$ cat config.mk
export PLATFORM = ihp-sg13g2
export DESIGN_NAME = uart_program_loader_flat
export DESIGN_NICKNAME = d
export VERILOG_FILES = /design/src/rtl/uart_program_loader_if.sv /design/src/rtl/uart_program_loader.sv /design/src/flat_wrapper.sv
export SDC_FILE = /design/constraint.sdc
export NUM_CORES = 1
export LEC_CHECK = 0
export BUFFER_PORTS_ARGS = -buffer_cell sg13g2_buf_2
export CORE_MARGIN = 17
export CORE_UTILIZATION = 45
export CTS_BUF_LIST = sg13g2_buf_8
export DETAILED_ROUTE_END_ITERATION = 10
export GPL_ROUTABILITY_DRIVEN = 0
export PLACE_DENSITY_LB_ADDON = 0.15
export SETUP_SLACK_MARGIN = 0.05
export SLEW_MARGIN = 40
export SYNTH_ARGS = -nofsm -noshare
export SYNTH_HDL_FRONTEND = slang
export SYNTH_SLANG_ARGS = --single-unit
$ cat constraint.sdc
create_clock -name clk -period 3.6 [get_ports clk]
set_input_delay 0.72 -clock clk [delete_from_list [all_inputs] [get_ports clk]]
set_output_delay 0.72 -clock clk [all_outputs]
set_load 0.01 [all_outputs]
$ cat src/rtl/uart_program_loader_if.sv
// Loader bus: UART byte stream in, ack byte out, instruction-memory write port and core control.
// The DUT side is the slave modport; the UART/memory/core environment is the master.
interface uart_program_loader_if #(
    parameter int IWIDTH  = 32,
    parameter int IAWIDTH = 16
);
    logic [7:0]         rx_data;
    logic               rx_valid;
    logic [7:0]         tx_data;
    logic               tx_valid;
    logic               tx_ready;
    logic               imem_we;
    logic [IAWIDTH-1:0] imem_addr;
    logic [IWIDTH-1:0]  imem_wdata;
    logic               cpu_rstn;
    logic               loading;
    logic               load_err;

    modport master (
        output rx_data, rx_valid, tx_ready,
        input  tx_data, tx_valid, imem_we, imem_addr, imem_wdata,
               cpu_rstn, loading, load_err
    );

    modport slave (
        input  rx_data, rx_valid, tx_ready,
        output tx_data, tx_valid, imem_we, imem_addr, imem_wdata,
               cpu_rstn, loading, load_err
    );
endinterface

$ cat src/rtl/uart_program_loader.sv
// Boot loader: receives a big-endian word count followed by big-endian instruction words,
// writes them to instruction memory from address 0, acks over TX, then releases the core.
module uart_program_loader #(
    parameter int         IWIDTH   = 32,
    parameter int         IAWIDTH  = 16,
    parameter int         DEPTH    = 65536,
    parameter logic [7:0] ACK_BYTE = 8'hAA
) (
    input logic                clk,
    input logic                rstn,
    uart_program_loader_if.slave bus
);

    typedef enum logic [2:0] {
        S_LEN  = 3'd0,
        S_DATA = 3'd1,
        S_ACK  = 3'd2,
        S_RUN  = 3'd3,
        S_ERR  = 3'd4
    } state_t;

    state_t             state_q, state_d;
    logic [1:0]         byte_cnt_q, byte_cnt_d;
    logic [31:0]        len_q, len_d;
    logic [IWIDTH-1:0]  word_q, word_d;
    logic [IAWIDTH:0]   word_cnt_q, word_cnt_d;
    logic               we_q, we_d;
    logic [IAWIDTH-1:0] addr_q, addr_d;
    logic [IWIDTH-1:0]  wdata_q, wdata_d;
    logic [7:0]         tx_data_q, tx_data_d;
    logic               tx_valid_q, tx_valid_d;
    logic               cpu_rstn_q, cpu_rstn_d;
    logic               loading_q, loading_d;
    logic               load_err_q, load_err_d;

    logic [31:0]        len_shift;
    logic [IWIDTH-1:0]  word_shift;

    always_comb begin
        state_d    = state_q;
        byte_cnt_d = byte_cnt_q;
        len_d      = len_q;
        word_d     = word_q;
        word_cnt_d = word_cnt_q;
        we_d       = 1'b0;
        addr_d     = addr_q;
        wdata_d    = wdata_q;
        tx_data_d  = ACK_BYTE;
        len_shift  = {len_q[23:0], bus.rx_data};
        word_shift = {word_q[IWIDTH-9:0], bus.rx_data};

        case (state_q)
            S_LEN: begin
                if (bus.rx_valid) begin
                    len_d      = len_shift;
                    byte_cnt_d = byte_cnt_q + 2'd1;
                    if (byte_cnt_q == 2'd3) begin
                        if (len_shift > 32'(DEPTH))
                            state_d = S_ERR;
                        else if (len_shift == 32'd0)
                            state_d = S_ACK;
                        else
                            state_d = S_DATA;
                    end
                end
            end
            S_DATA: begin
                // Reception continues during the write cycle, so a byte there is never dropped.
                if (bus.rx_valid) begin
                    word_d     = word_shift;
                    byte_cnt_d = byte_cnt_q + 2'd1;
                    if (byte_cnt_q == 2'd3) begin
                        we_d       = 1'b1;
                        addr_d     = word_cnt_q[IAWIDTH-1:0];
                        wdata_d    = word_shift;
                        word_cnt_d = word_cnt_q + 1'b1;
                    end
                end
                // word_cnt already counts the word being written, so compare it directly to N.
                if (we_q && (word_cnt_q == len_q[IAWIDTH:0]))
                    state_d = S_ACK;
            end
            S_ACK: begin
                if (tx_valid_q && bus.tx_ready)
                    state_d = S_RUN;
            end
            default: begin
                state_d = state_q;
            end
        endcase

        // Status outputs are registered copies of the next state, so they never glitch.
        tx_valid_d = (state_d == S_ACK);
        cpu_rstn_d = (state_d == S_RUN);
        loading_d  = (state_d == S_LEN) || (state_d == S_DATA) || (state_d == S_ACK);
        load_err_d = (state_d == S_ERR);
    end

    always_ff @(posedge clk or negedge rstn) begin
        if (!rstn) begin
            state_q    <= S_LEN;
            byte_cnt_q <= 2'd0;
            len_q      <= '0;
            word_q     <= '0;
            word_cnt_q <= '0;
            we_q       <= 1'b0;
            addr_q     <= '0;
            wdata_q    <= '0;
            tx_data_q  <= ACK_BYTE;
            tx_valid_q <= 1'b0;
            cpu_rstn_q <= 1'b0;
            loading_q  <= 1'b0;
            load_err_q <= 1'b0;
        end else begin
            state_q    <= state_d;
            byte_cnt_q <= byte_cnt_d;
            len_q      <= len_d;
            word_q     <= word_d;
            word_cnt_q <= word_cnt_d;
            we_q       <= we_d;
            addr_q     <= addr_d;
            wdata_q    <= wdata_d;
            tx_data_q  <= tx_data_d;
            tx_valid_q <= tx_valid_d;
            cpu_rstn_q <= cpu_rstn_d;
            loading_q  <= loading_d;
            load_err_q <= load_err_d;
        end
    end

    assign bus.tx_data    = tx_data_q;
    assign bus.tx_valid   = tx_valid_q;
    assign bus.imem_we    = we_q;
    assign bus.imem_addr  = addr_q;
    assign bus.imem_wdata = wdata_q;
    assign bus.cpu_rstn   = cpu_rstn_q;
    assign bus.loading    = loading_q;
    assign bus.load_err   = load_err_q;

endmodule

$ cat src/flat_wrapper.sv
// flat-port wrapper written by rule: the top's interface ports become plain ports
module uart_program_loader_flat 
#(
    parameter int         IWIDTH   = 32,
    parameter int         IAWIDTH  = 16,
    parameter int         DEPTH    = 65536,
    parameter logic [7:0] ACK_BYTE = 8'hAA
)
  (clk, rstn, bus_rx_data, bus_rx_valid, bus_tx_ready, bus_tx_data, bus_tx_valid, bus_imem_we, bus_imem_addr, bus_imem_wdata, bus_cpu_rstn, bus_loading, bus_load_err);
  uart_program_loader_if #(.IWIDTH(IWIDTH), .IAWIDTH(IAWIDTH)) bus_i ();
  input logic clk;
  input logic rstn;
  input wire logic [$bits(bus_i.rx_data)-1:0] bus_rx_data;
  input wire logic [$bits(bus_i.rx_valid)-1:0] bus_rx_valid;
  input wire logic [$bits(bus_i.tx_ready)-1:0] bus_tx_ready;
  output wire logic [$bits(bus_i.tx_data)-1:0] bus_tx_data;
  output wire logic [$bits(bus_i.tx_valid)-1:0] bus_tx_valid;
  output wire logic [$bits(bus_i.imem_we)-1:0] bus_imem_we;
  output wire logic [$bits(bus_i.imem_addr)-1:0] bus_imem_addr;
  output wire logic [$bits(bus_i.imem_wdata)-1:0] bus_imem_wdata;
  output wire logic [$bits(bus_i.cpu_rstn)-1:0] bus_cpu_rstn;
  output wire logic [$bits(bus_i.loading)-1:0] bus_loading;
  output wire logic [$bits(bus_i.load_err)-1:0] bus_load_err;
  assign bus_i.rx_data = bus_rx_data;
  assign bus_i.rx_valid = bus_rx_valid;
  assign bus_i.tx_ready = bus_tx_ready;
  assign bus_tx_data = bus_i.tx_data;
  assign bus_tx_valid = bus_i.tx_valid;
  assign bus_imem_we = bus_i.imem_we;
  assign bus_imem_addr = bus_i.imem_addr;
  assign bus_imem_wdata = bus_i.imem_wdata;
  assign bus_cpu_rstn = bus_i.cpu_rstn;
  assign bus_loading = bus_i.loading;
  assign bus_load_err = bus_i.load_err;
  uart_program_loader #(.IWIDTH(IWIDTH), .IAWIDTH(IAWIDTH), .DEPTH(DEPTH), .ACK_BYTE(ACK_BYTE)) u_core (.clk(clk), .rstn(rstn), .bus(bus_i));
endmodule
==> results of run 1 <==
-- synth_stat cells --
cell type,number,area share [%]
a21o_1,1,0.14
nor4_1,8,0.96
mux2_1,92,18
tielo,1,0.080
dfrbpq_1,123,66
a221oi_1,1,0.16
nor3_2,2,0.36
nand4_1,10,1.2
a21oi_1,2,0.20
inv_1,7,0.42
and3_1,3,0.42
or2_1,1,0.10
nor2_1,6,0.48
nor3_1,4,0.40
tiehi,1,0.080
xor2_1,10,1.6
buf_1,19,1.5
xnor2_1,27,4.3
nand2b_1,1,0.10
and2_1,3,0.30
nand3b_1,2,0.28
nand3_1,7,0.70
and4_1,1,0.16
nand2_1,14,1.1
o21ai_1,5,0.50
-- flip-flops by register name, indices dropped and copies added (netlist names) --
register and cells:
u_core.word_cnt_q 17, u_core.state_q 3, u_core.bus.imem_addr 16, u_core.byte_cnt_q 2
u_core.bus.cpu_rstn 1, u_core.word_q 24, u_core.bus.load_err 1, u_core.len_q 24
u_core.bus.tx_valid 1, u_core.bus.loading 1, u_core.bus.imem_wdata 32, u_core.bus.imem_we 1
-- metrics by stage --
stage                     cells  area, sq um
after floorplan             357         9150
after global placement      434         9830
after detailed placement    434         9830
after CTS                   488        11000
after global routing        488        11000
final                       488        11000
-- critical path, delay by kind of cell --
family | cells | cell delay (ps)
and+or+nand+nor | 2 | 280
muxes | 1 | 210
buffers and inverters | 4 | 810
-- kinds of logic after synthesis --
logic type,count (synthesis)
AO/OA/AOI/OAI,9
XOR/XNOR,37
buffers and inverters,26
flip-flops,123
multiplexers,92
other,2
AND/OR/NAND/NOR,62
-- power breakdown --
group / switching [W] / internal, W
sequential: 0 / 0.00184
combinational: 0.0000249 / 0.00000633
clock: 0.000441 / 0.000996
total: 0.000466 / 0.00285
-- layout make-up --
class	instances	share of cell area (%)
clock buffers	49	10.5
repair buffers	96	7.38
tie cells	8	0.527
clock inverters	5	0.247
multi-input cells	200	26.3
inverters	7	0.346
flip-flops and latches	123	54.7
-- final timing paths --
| check | end | start | slack [ps] | cells after the start |
|---|---|---|---|---|
| worst max-delay path | u_core.bus.imem_addr[3]$_DFFE_PN0P_ | bus_rx_valid | 1750 | 7 |
| worst min-delay path | u_core.bus.imem_addr[11]$_DFFE_PN0P_ | u_core.bus.imem_addr[11]$_DFFE_PN0P_ | 280 | 2 |
| worst max register to register | u_core.bus.imem_addr[3]$_DFFE_PN0P_ | u_core.state_q[1]$_DFF_PN0_ | 1900 | 7 |
| worst min register to register | u_core.bus.imem_addr[11]$_DFFE_PN0P_ | u_core.bus.imem_addr[11]$_DFFE_PN0P_ | 280 | 2 |
| max in group asynchronous | u_core.bus.imem_wdata[4]$_DFFE_PN0P_ | rstn | 2140 | 4 |
| min in group asynchronous | u_core.bus.imem_addr[0]$_DFFE_PN0P_ | rstn | 650 | 1 |
-- layer usage --
metal / track usage (%) / wire [um] / vias up
Metal1: - / - / 1595
Metal2: 15.9 / 7730 / 1378
Metal3: 11.5 / 6990 / 23
Metal4: 0 / 168 / 2
Metal5: 0 / 14 / -
==> impl_metrics.toml, run 1 <==
[yosys]
synth.avg_cell_area_sq_um = 26.0
yosysWarnings = 1
syn_area_sq_um = 9110
synth_compound_area_share_pct = 0.996
netlist_instances = 351
seq_area_frac_synth_pct = 66.1
ys_seq_elements = 123
synth_comb_area_leader = "multiplexers"
synth_xor_area_share_pct = 5.90
muxShareOfSynthArea_pct = 18.3
synth-simple-area-share_pct = 6.55
synthDistinctLibCells = 25

[layout]
seqCellArea_sq_um = 6030
final_cell_mix = "dfrbpq_1 (123), mux2_1 (92), buf_2 (64), buf_8 (49), buf_1 (32)"
final_core_util_pct = 55.6
multiInputGateArea_sq_um = 2890
layout_commonest_cell = "dfrbpq_1"
antennaDiodeCount = 0
nets = 497
fillers = 1014
areaGrowthSynthToFinish_pct = 20.9
drive_gt1_share_pct = 23.6

[status]
outcome = "finished, violations left"
violations = "max-fanout violations"

[cts]
clkSlewWorstSetupHoldPaths_ps = 20
clk_latency_ps = 290
cts_tree = "built"
clock-sinks = 123
cts_root_buf = "buf_8"
cts_made_buffers = 49
clockBufferDepth = 3
ctsResizeCount = 0
holdBufCountCts = 0
htree_levels = 5
post_cts.repair.setup_buffers = 0

[detailed_routing]
viasPerCell = 6.14
drtIter0Drc = 151
avgRoutedWirePerCell_um = 30.5
ant_nets = 0
drc = 0
drt_wl_total_um = 14900
routed-via-count = 2998
dr.pass1.iters = 4

[power]
vdd_drop_max_v = 0.00278
power.leakage_nw = 632
pwr_density_cell_nw_per_um2 = 301
finalPower_w = 0.00331

[sta]
fin_setup_tns_ps = 0
finClkSkew_ps = 4.93
setup_viol = 0
hold_viol = 0
slew_headroom_pct = 87.0
worst_pin_slew_ps = 326
fin_crit_sh_pct = 51.3
holdWs_ps = 280
fmax_mhz = 542
postLayoutSetupSlackWorst_ps = 1750
fanout_violations = 1
period_needed_ps = 1850
rsz0062_at_grt = "false"
slew_viol_final = 0

[setup_path]
critPathKind = "in -> reg"
crit_required_ps = 3770
crit_arrival_ps = 2020
cp_slowest_cell = "buf_1"
max_stage_delay_ps = 290
end_kind = "register"
crit_chain = "buf_2 > and2_1 > nand2_1 > buf_1 > buf_1 > buf_1 > mux2_1"
crit_path_start_kind = "input pin"
crit_fanout = 8
crit_top_cell = "buf_1"

[die]
num_tap_cells = 0
fp-row-count = 37
die_x_um = 176
dieArea_sq_um = 31100
coreArea_sq_um = 19800
start_util_pct = 46.0
die_h_um = 176
io_pins = 73

[global_route]
grt_pass1_vias = 3447
gr-usage-all-layers_pct = 6.74
grt_antenna_before_repair = 0
grt_max_degree = 17
gr-total-overflow = 0
grt_first_pass_wirelength_um = 23600

[flow_run]
cap_violations = 0

[min_path]
hold_path_class = "reg -> reg"

[place]
io_buffers = 64
place.detailed.hpwl_um = 11000
place_ws_ps = 1430
No activity file was read; power rests on OpenSTA's default activity.
==> run 2: changes to the inputs <==
- ABC_AREA: not set -> 1
- clock period: 3.6 -> 1.53 ns (I/O delays scaled with it)
==> run 2 against run 1 <==
The run still ends with max-fanout violations unresolved. Synthesized cell count increased by 50%. First-iteration DRC count increased by 20%. Non-clock buffer count increased by 25. Largest cell class unchanged.
==> impl_metrics.toml, run 2 <==
[status]
outcome = "finished, violations left"
violations = "max-fanout violations"

[sta]
holdWs_ps = 212
fin_crit_sh_pct = 84.6
fmax_mhz = 773
hold_viol = 0
slew_viol_final = 0
fin_setup_tns_ps = 0
worst_pin_slew_ps = 244
setup_viol = 0
finClkSkew_ps = 5.73
period_needed_ps = 1290
slew_headroom_pct = 90.3
rsz0062_at_grt = "false"
fanout_violations = 1

[setup_path]
r2r_slack_ps = 240
reg2reg_depth = 8
rr_startpoint = "u_core.state_q[1]$_DFF_PN0_"
crit_path_start_kind = "register"
crit_arrival_ps = 1460
crit_fanout = 8
crit_required_ps = 1690
end_kind = "register"
critPathKind = "reg -> reg"
reg2reg_to = "u_core.bus.imem_wdata[16]$_DFFE_PN0P_"

[yosys]
synth_area_leader_cell = "dfrbpq_1"
synth_top_flop_cell = "dfrbpq_1"
synthDistinctLibCells = 22
synth_area_leaders = "dfrbpq_1 (64%), nand2_1 (8.3%), o21ai_1 (6.1%)"
netlist_instances = 528
synth_commonest_cells = "dfrbpq_1 (123), nand2_1 (108), o21ai_1 (64), nor2_1 (58), inv_1 (50)"
synth.top_cell.area_share_pct = 63.7
yosysWarnings = 1
synth_most_common_cell = "dfrbpq_1"
synth.avg_cell_area_sq_um = 17.9
ys_seq_elements = 123
seq_area_frac_synth_pct = 63.7
syn_area_sq_um = 9460

[global_route]
grt_pass1_vias = 4105
grt_max_degree = 17
grt_antenna_before_repair = 0
gr-usage-all-layers_pct = 7.57
gr-total-overflow = 0
grt_first_pass_wirelength_um = 27400

[cts]
cts_tree = "built"
holdBufCountCts = 0
post_cts.repair.setup_buffers = 0
clk_latency_ps = 300
ctsResizeCount = 0
cts_root_buf = "buf_8"
clockBufferDepth = 3
cts_made_buffers = 49
clkSlewWorstSetupHoldPaths_ps = 20
htree_levels = 5
clock-sinks = 123

[layout]
fin_area_sq_um = 11500
drive_gt1_share_pct = 18.4
layout_commonest_cell = "dfrbpq_1"
largest_reg_flops = 32
antennaDiodeCount = 0
nets = 689
final_cell_mix = "dfrbpq_1 (123), nand2_1 (108), buf_2 (69), o21ai_1 (64), nor2_1 (58)"
areaGrowthSynthToFinish_pct = 21.8
fin_cells = 680

[min_path]
holdPathStages = 3
hold_path_end = "u_core.len_q[4]$_DFFE_PN0P_"
hp-start = "bus_rx_data[4]"
hold_path_class = "in -> reg"

[detailed_routing]
ant_nets = 0
dr.pass1.iters = 4
viasPerCell = 5.72
drc = 0
drt_wl_total_um = 17600
routed-via-count = 3889
drtIter0Drc = 181
avgRoutedWirePerCell_um = 25.9

[power]
finalPower_w = 0.00778
pwr_density_cell_nw_per_um2 = 675
power.leakage_nw = 619
vdd_drop_max_v = 0.00755

[die]
die_h_um = 179
dieArea_sq_um = 32000
num_tap_cells = 0
fp-row-count = 37
die_x_um = 179
io_pins = 73
coreArea_sq_um = 20200
start_util_pct = 46.8

[place]
dp.cells = 626
io_buffers = 64
place.detailed.hpwl_um = 13300
placedInstanceArea_sq_um = 10300

[flow_run]
cap_violations = 0
[run 2: cell types whose count changed in the layout (fill, tap and decap cells not counted), moves of 5 or more]
cell	before	now
buf_2	64	69
inv_1	12	55
nand4_1	10	5
o21ai_1	5	64
nand2_1	14	108
nor2_1	6	58
mux2_1	92	16
buf_1	32	48
xnor2_1	27	16
nor4_1	8	1
a21oi_1	2	27
[run 2: critical path, stage by stage (launching register included)]
cell and delay, ps:
dfrbpq_1 200, nor2_2 90, nand3_1 150, nor2_2 100, buf_1 120, inv_1 160, buf_4 140, buf_2 110
o21ai_1 90
[run 2: cells by family (layout without fill, tap and decap cells)]
logic type	count (synthesis)	after routing	synth area share, %
multiplexers	16	16	3.07
buffers and inverters	79	225	5.18
AO/OA/AOI/OAI	91	91	8.73
flip-flops	123	123	63.7
XOR/XNOR	23	23	3.53
other	2	8	0.153
AND/OR/NAND/NOR	194	194	15.7
[run 2: layout make-up]
cell class | count | area, sq um
clock buffers | 49 | 1160
clock inverters | 5 | 27.2
fillers | 1066 | 8690
inverters | 50 | 272
multi-input cells | 324 | 2930
flip-flops and latches | 123 | 6030
tie cells | 8 | 58.1
repair buffers | 121 | 1050
[run 2: worst max-delay path by stage]
stage                     slack [ps]  cells past startpoint                         from                                    end
final                            240                      8  u_core.state_q[1]$_DFF_PN0_  u_core.bus.imem_wdata[16]$_DFFE_PN0P_
after global routing              90                      8  u_core.state_q[1]$_DFF_PN0_  u_core.bus.imem_wdata[16]$_DFFE_PN0P_
after CTS                        220                      8  u_core.state_q[1]$_DFF_PN0_  u_core.bus.imem_wdata[16]$_DFFE_PN0P_
after detailed placement         140                      8                 bus_rx_valid  u_core.bus.imem_wdata[16]$_DFFE_PN0P_
after global placement           200                      7                 bus_rx_valid   u_core.bus.imem_addr[10]$_DFFE_PN0P_
after floorplan                  320                      8                 bus_rx_valid      u_core.word_cnt_q[14]$_DFFE_PN0P_
[run 2: stage by stage]
stage / setup slack, ps / util, %
2_1_floorplan: 324 / -
3_3_place_gp: 204 / 51.2
3_5_place_dp: 139 / 51.2
4_1_cts: 223 / 57.0
5_1_grt: 88.5 / 57.0
6_report: 236 / 57.0
[run 2: layer usage]
metal,GRT usage [%],vias up,wire [um]
Metal2,19.8,1750,10100
Metal1,-,2096,-
Metal5,0,-,0
Metal3,11.4,43,7270
Metal4,0.0422,0,233
[run 2: power breakdown]
| part | total, W | internal [W] | switching [W] |
|---|---|---|---|
| sequential | 0.00426 | 0.00426 | 0.00000271 |
| combinational | 0.0000924 | 0.0000268 | 0.0000655 |
| clock | 0.00342 | 0.00235 | 0.00108 |
==> run 3: changes to the inputs <==
- ABC_AREA: 1 -> 0
- clock period: 1.53 -> 1.3 ns (I/O delays scaled with it)
==> run 3 against run 2 <==
The flow still finishes with violations (max-fanout violations). Via count is 17% lower. Final cell count decreased by 19%. Combinational power rose by 11%. Sequential cell count is the same. Count of clock-buffer cells in the layout is the same. Global-route usage shrank 0.24 points. First-iteration DRC count shrank 36%. Non-clock buffer count grew 38. Fmax grew 4.3%. Cell area grew 1.8%. Sequential share of layout area shrank 0.88 points. Register-to-register slack worse by 180 ps.
==> impl_metrics.toml, run 3 (synthesis results as in run 1) <==
[status]
outcome = "finished, violations left"
violations = "max-fanout violations"

[die]
io_pins = 73
num_tap_cells = 0
dieArea_sq_um = 31100
start_util_pct = 46.0
die_h_um = 176
coreArea_sq_um = 19800
fp-row-count = 37
die_x_um = 176

[cts]
clk_latency_ps = 300
htree_levels = 5
clkSlewWorstSetupHoldPaths_ps = 20
cts_root_buf = "buf_8"
clock-sinks = 123
cts_made_buffers = 49
cts_tree = "built"
clockBufferDepth = 3
holdBufCountCts = 0

[place]
dp.cells = 493
io_buffers = 64
place.detailed.hpwl_um = 11900

[detailed_routing]
drtIter0Drc = 115
viasPerCell = 5.87
avgRoutedWirePerCell_um = 29.5
ant_nets = 0
routed-via-count = 3236
dr.pass1.iters = 4
drt_wl_total_um = 16300
drc = 0

[layout]
largest_reg_flops = 32
drive_gt1_share_pct = 30.3
fillers = 957
seqCellArea_sq_um = 6030
nets = 560
multiInputGateArea_sq_um = 2990
areaGrowthSynthToFinish_pct = 28.8
layout_commonest_cell = "dfrbpq_1"
fin_cells = 551
final_cell_mix = "dfrbpq_1 (119), mux2_1 (92), buf_2 (87), buf_1 (60), buf_8 (52)"
antennaDiodeCount = 0
final_core_util_pct = 59.2

[global_route]
grt_max_degree = 17
gr-total-overflow = 0
grt_antenna_before_repair = 0
grt_first_pass_wirelength_um = 25700
gr-usage-all-layers_pct = 7.32
grt_pass1_vias = 3690

[setup_path]
max_stage_delay_ps = 190
crit_required_ps = 1450
cp_top_family = "simple AND/OR/NAND/NOR gates"
cp_slowest_cell = "dfrbpq_2"
r2r_slack_ps = 60
crit_chain = "nor4_2 > nand4_1 > buf_2 > nor3_2 > a21oi_2 > or2_1 > a221oi_1"
crit_path_start_kind = "register"
reg2reg_to = "u_core.bus.tx_valid$_DFF_PN0_"
end_kind = "register"
crit_arrival_ps = 1390
crit_buf_inv = 1
crit_fanout = 3
rr_startpoint = "u_core.len_q[18]$_DFFE_PN0P_"
reg2reg_depth = 7
critPathKind = "reg -> reg"

[power]
power.leakage_nw = 601
pwr_density_cell_nw_per_um2 = 790
vdd_drop_max_v = 0.0103

[sta]
period_needed_ps = 1240
fmax_mhz = 806
setup_viol = 0
worst_pin_slew_ps = 226
fanout_violations = 1
finClkSkew_ps = 7.78
hold_viol = 0
rsz0062_at_grt = "true"
slew_headroom_pct = 91.0
fin_crit_sh_pct = 95.4
slew_viol_final = 0

[min_path]
hold_path_class = "in -> reg"
hold_path_end = "u_core.byte_cnt_q[0]$_DFFE_PN0P_"
hp-start = "bus_rx_valid"
holdPathStages = 3

[flow_run]
cap_violations = 0
==> run 3: cell types whose count changed in the layout (fill, tap and decap cells not counted), moves of 7 or more <==
cell and change:
nand2_1 -96, mux2_1 +76, o21ai_1 -59, nor2_1 -52, inv_1 -43, a21oi_1 -27, buf_2 +18, buf_1 +12
xnor2_1 +11, buf_4 +7
==> run 3: worst register-to-register path, delay by kind of cell (launching register included) <==
| kind | cells | stage delay [ps] |
|---|---|---|
| flops | 1 | 190 |
| simple gates | 4 | 550 |
| compound gates | 2 | 220 |
| buf+inv | 1 | 130 |
==> run 3: worst max path at each step <==
stage | start | to | slack [ps] | cells after the start
finish | u_core.len_q[18]$_DFFE_PN0P_ | u_core.bus.tx_valid$_DFF_PN0_ | 60 | 7
global route | u_core.len_q[16]$_DFFE_PN0P_ | u_core.bus.tx_valid$_DFF_PN0_ | -40 | 7
CTS | u_core.len_q[17]$_DFFE_PN0P_ | u_core.bus.tx_valid$_DFF_PN0_ | 40 | 7
detailed placement | u_core.len_q[16]$_DFFE_PN0P_ | u_core.bus.tx_valid$_DFF_PN0_ | -140 | 7
global placement | bus_rx_data[1] | u_core.bus.tx_valid$_DFF_PN0_ | -50 | 9
floorplan | u_core.byte_cnt_q[0]$_DFFE_PN0P_ | u_core.word_cnt_q[13]$_DFFE_PN0P_ | 50 | 6
==> run 3: routing by layer <==
layer / vias up / GRT usage, % / wire length, um
Metal3: 24 / 12.2 / 7440
Metal4: 2 / 0 / 60
Metal5: - / 0 / 7
Metal2: 1484 / 17.7 / 8760
Metal1: 1726 / - / -
==> run 3: repair_timing <==
| item | in CTS | in global routing |
|---|---|---|
| setup endpoints to repair | 16 | 59 |
| pin swaps | 4 | 6 |
| resized for setup | 9 | 22 |
| setup buffers | 2 | 2 |
==> run 3: power by group <==
group	switching, W	internal [W]	total, W
registers	0	0.00511	0.00511
clock network	0.00129	0.00276	0.00405
logic	0.0000731	0.0000294	0.000103
==> run 3: area by class of cell <==
class | instances | share of cell area, %
clock inverter | 5 | 0.232
multi-input combinational | 200 | 25.5
clock buffer | 49 | 9.85
tie | 8 | 0.495
timing repair buffer | 159 | 12.2
sequential | 123 | 51.4
inverter | 7 | 0.325
==> run 3: through the flow <==
| stage | worst slack [ps] | TNS, ps | total power (W) | hold WS [ps] | area, sq um |
|---|---|---|---|---|---|
| after global placement | -46.6 | -109 | 0.00525 | 277 | 10400 |
| after global routing | -39.1 | -96.5 | 0.00952 | 234 | 11700 |
| final | 59.3 | 0 | 0.00927 | 237 | 11700 |
| after CTS | 38.6 | 0 | 0.00930 | 240 | 11600 |
| after floorplan | 51.8 | 0 | 0.00516 | 268 | 9150 |
| after detailed placement | -141 | -346 | 0.00525 | 279 | 10400 |
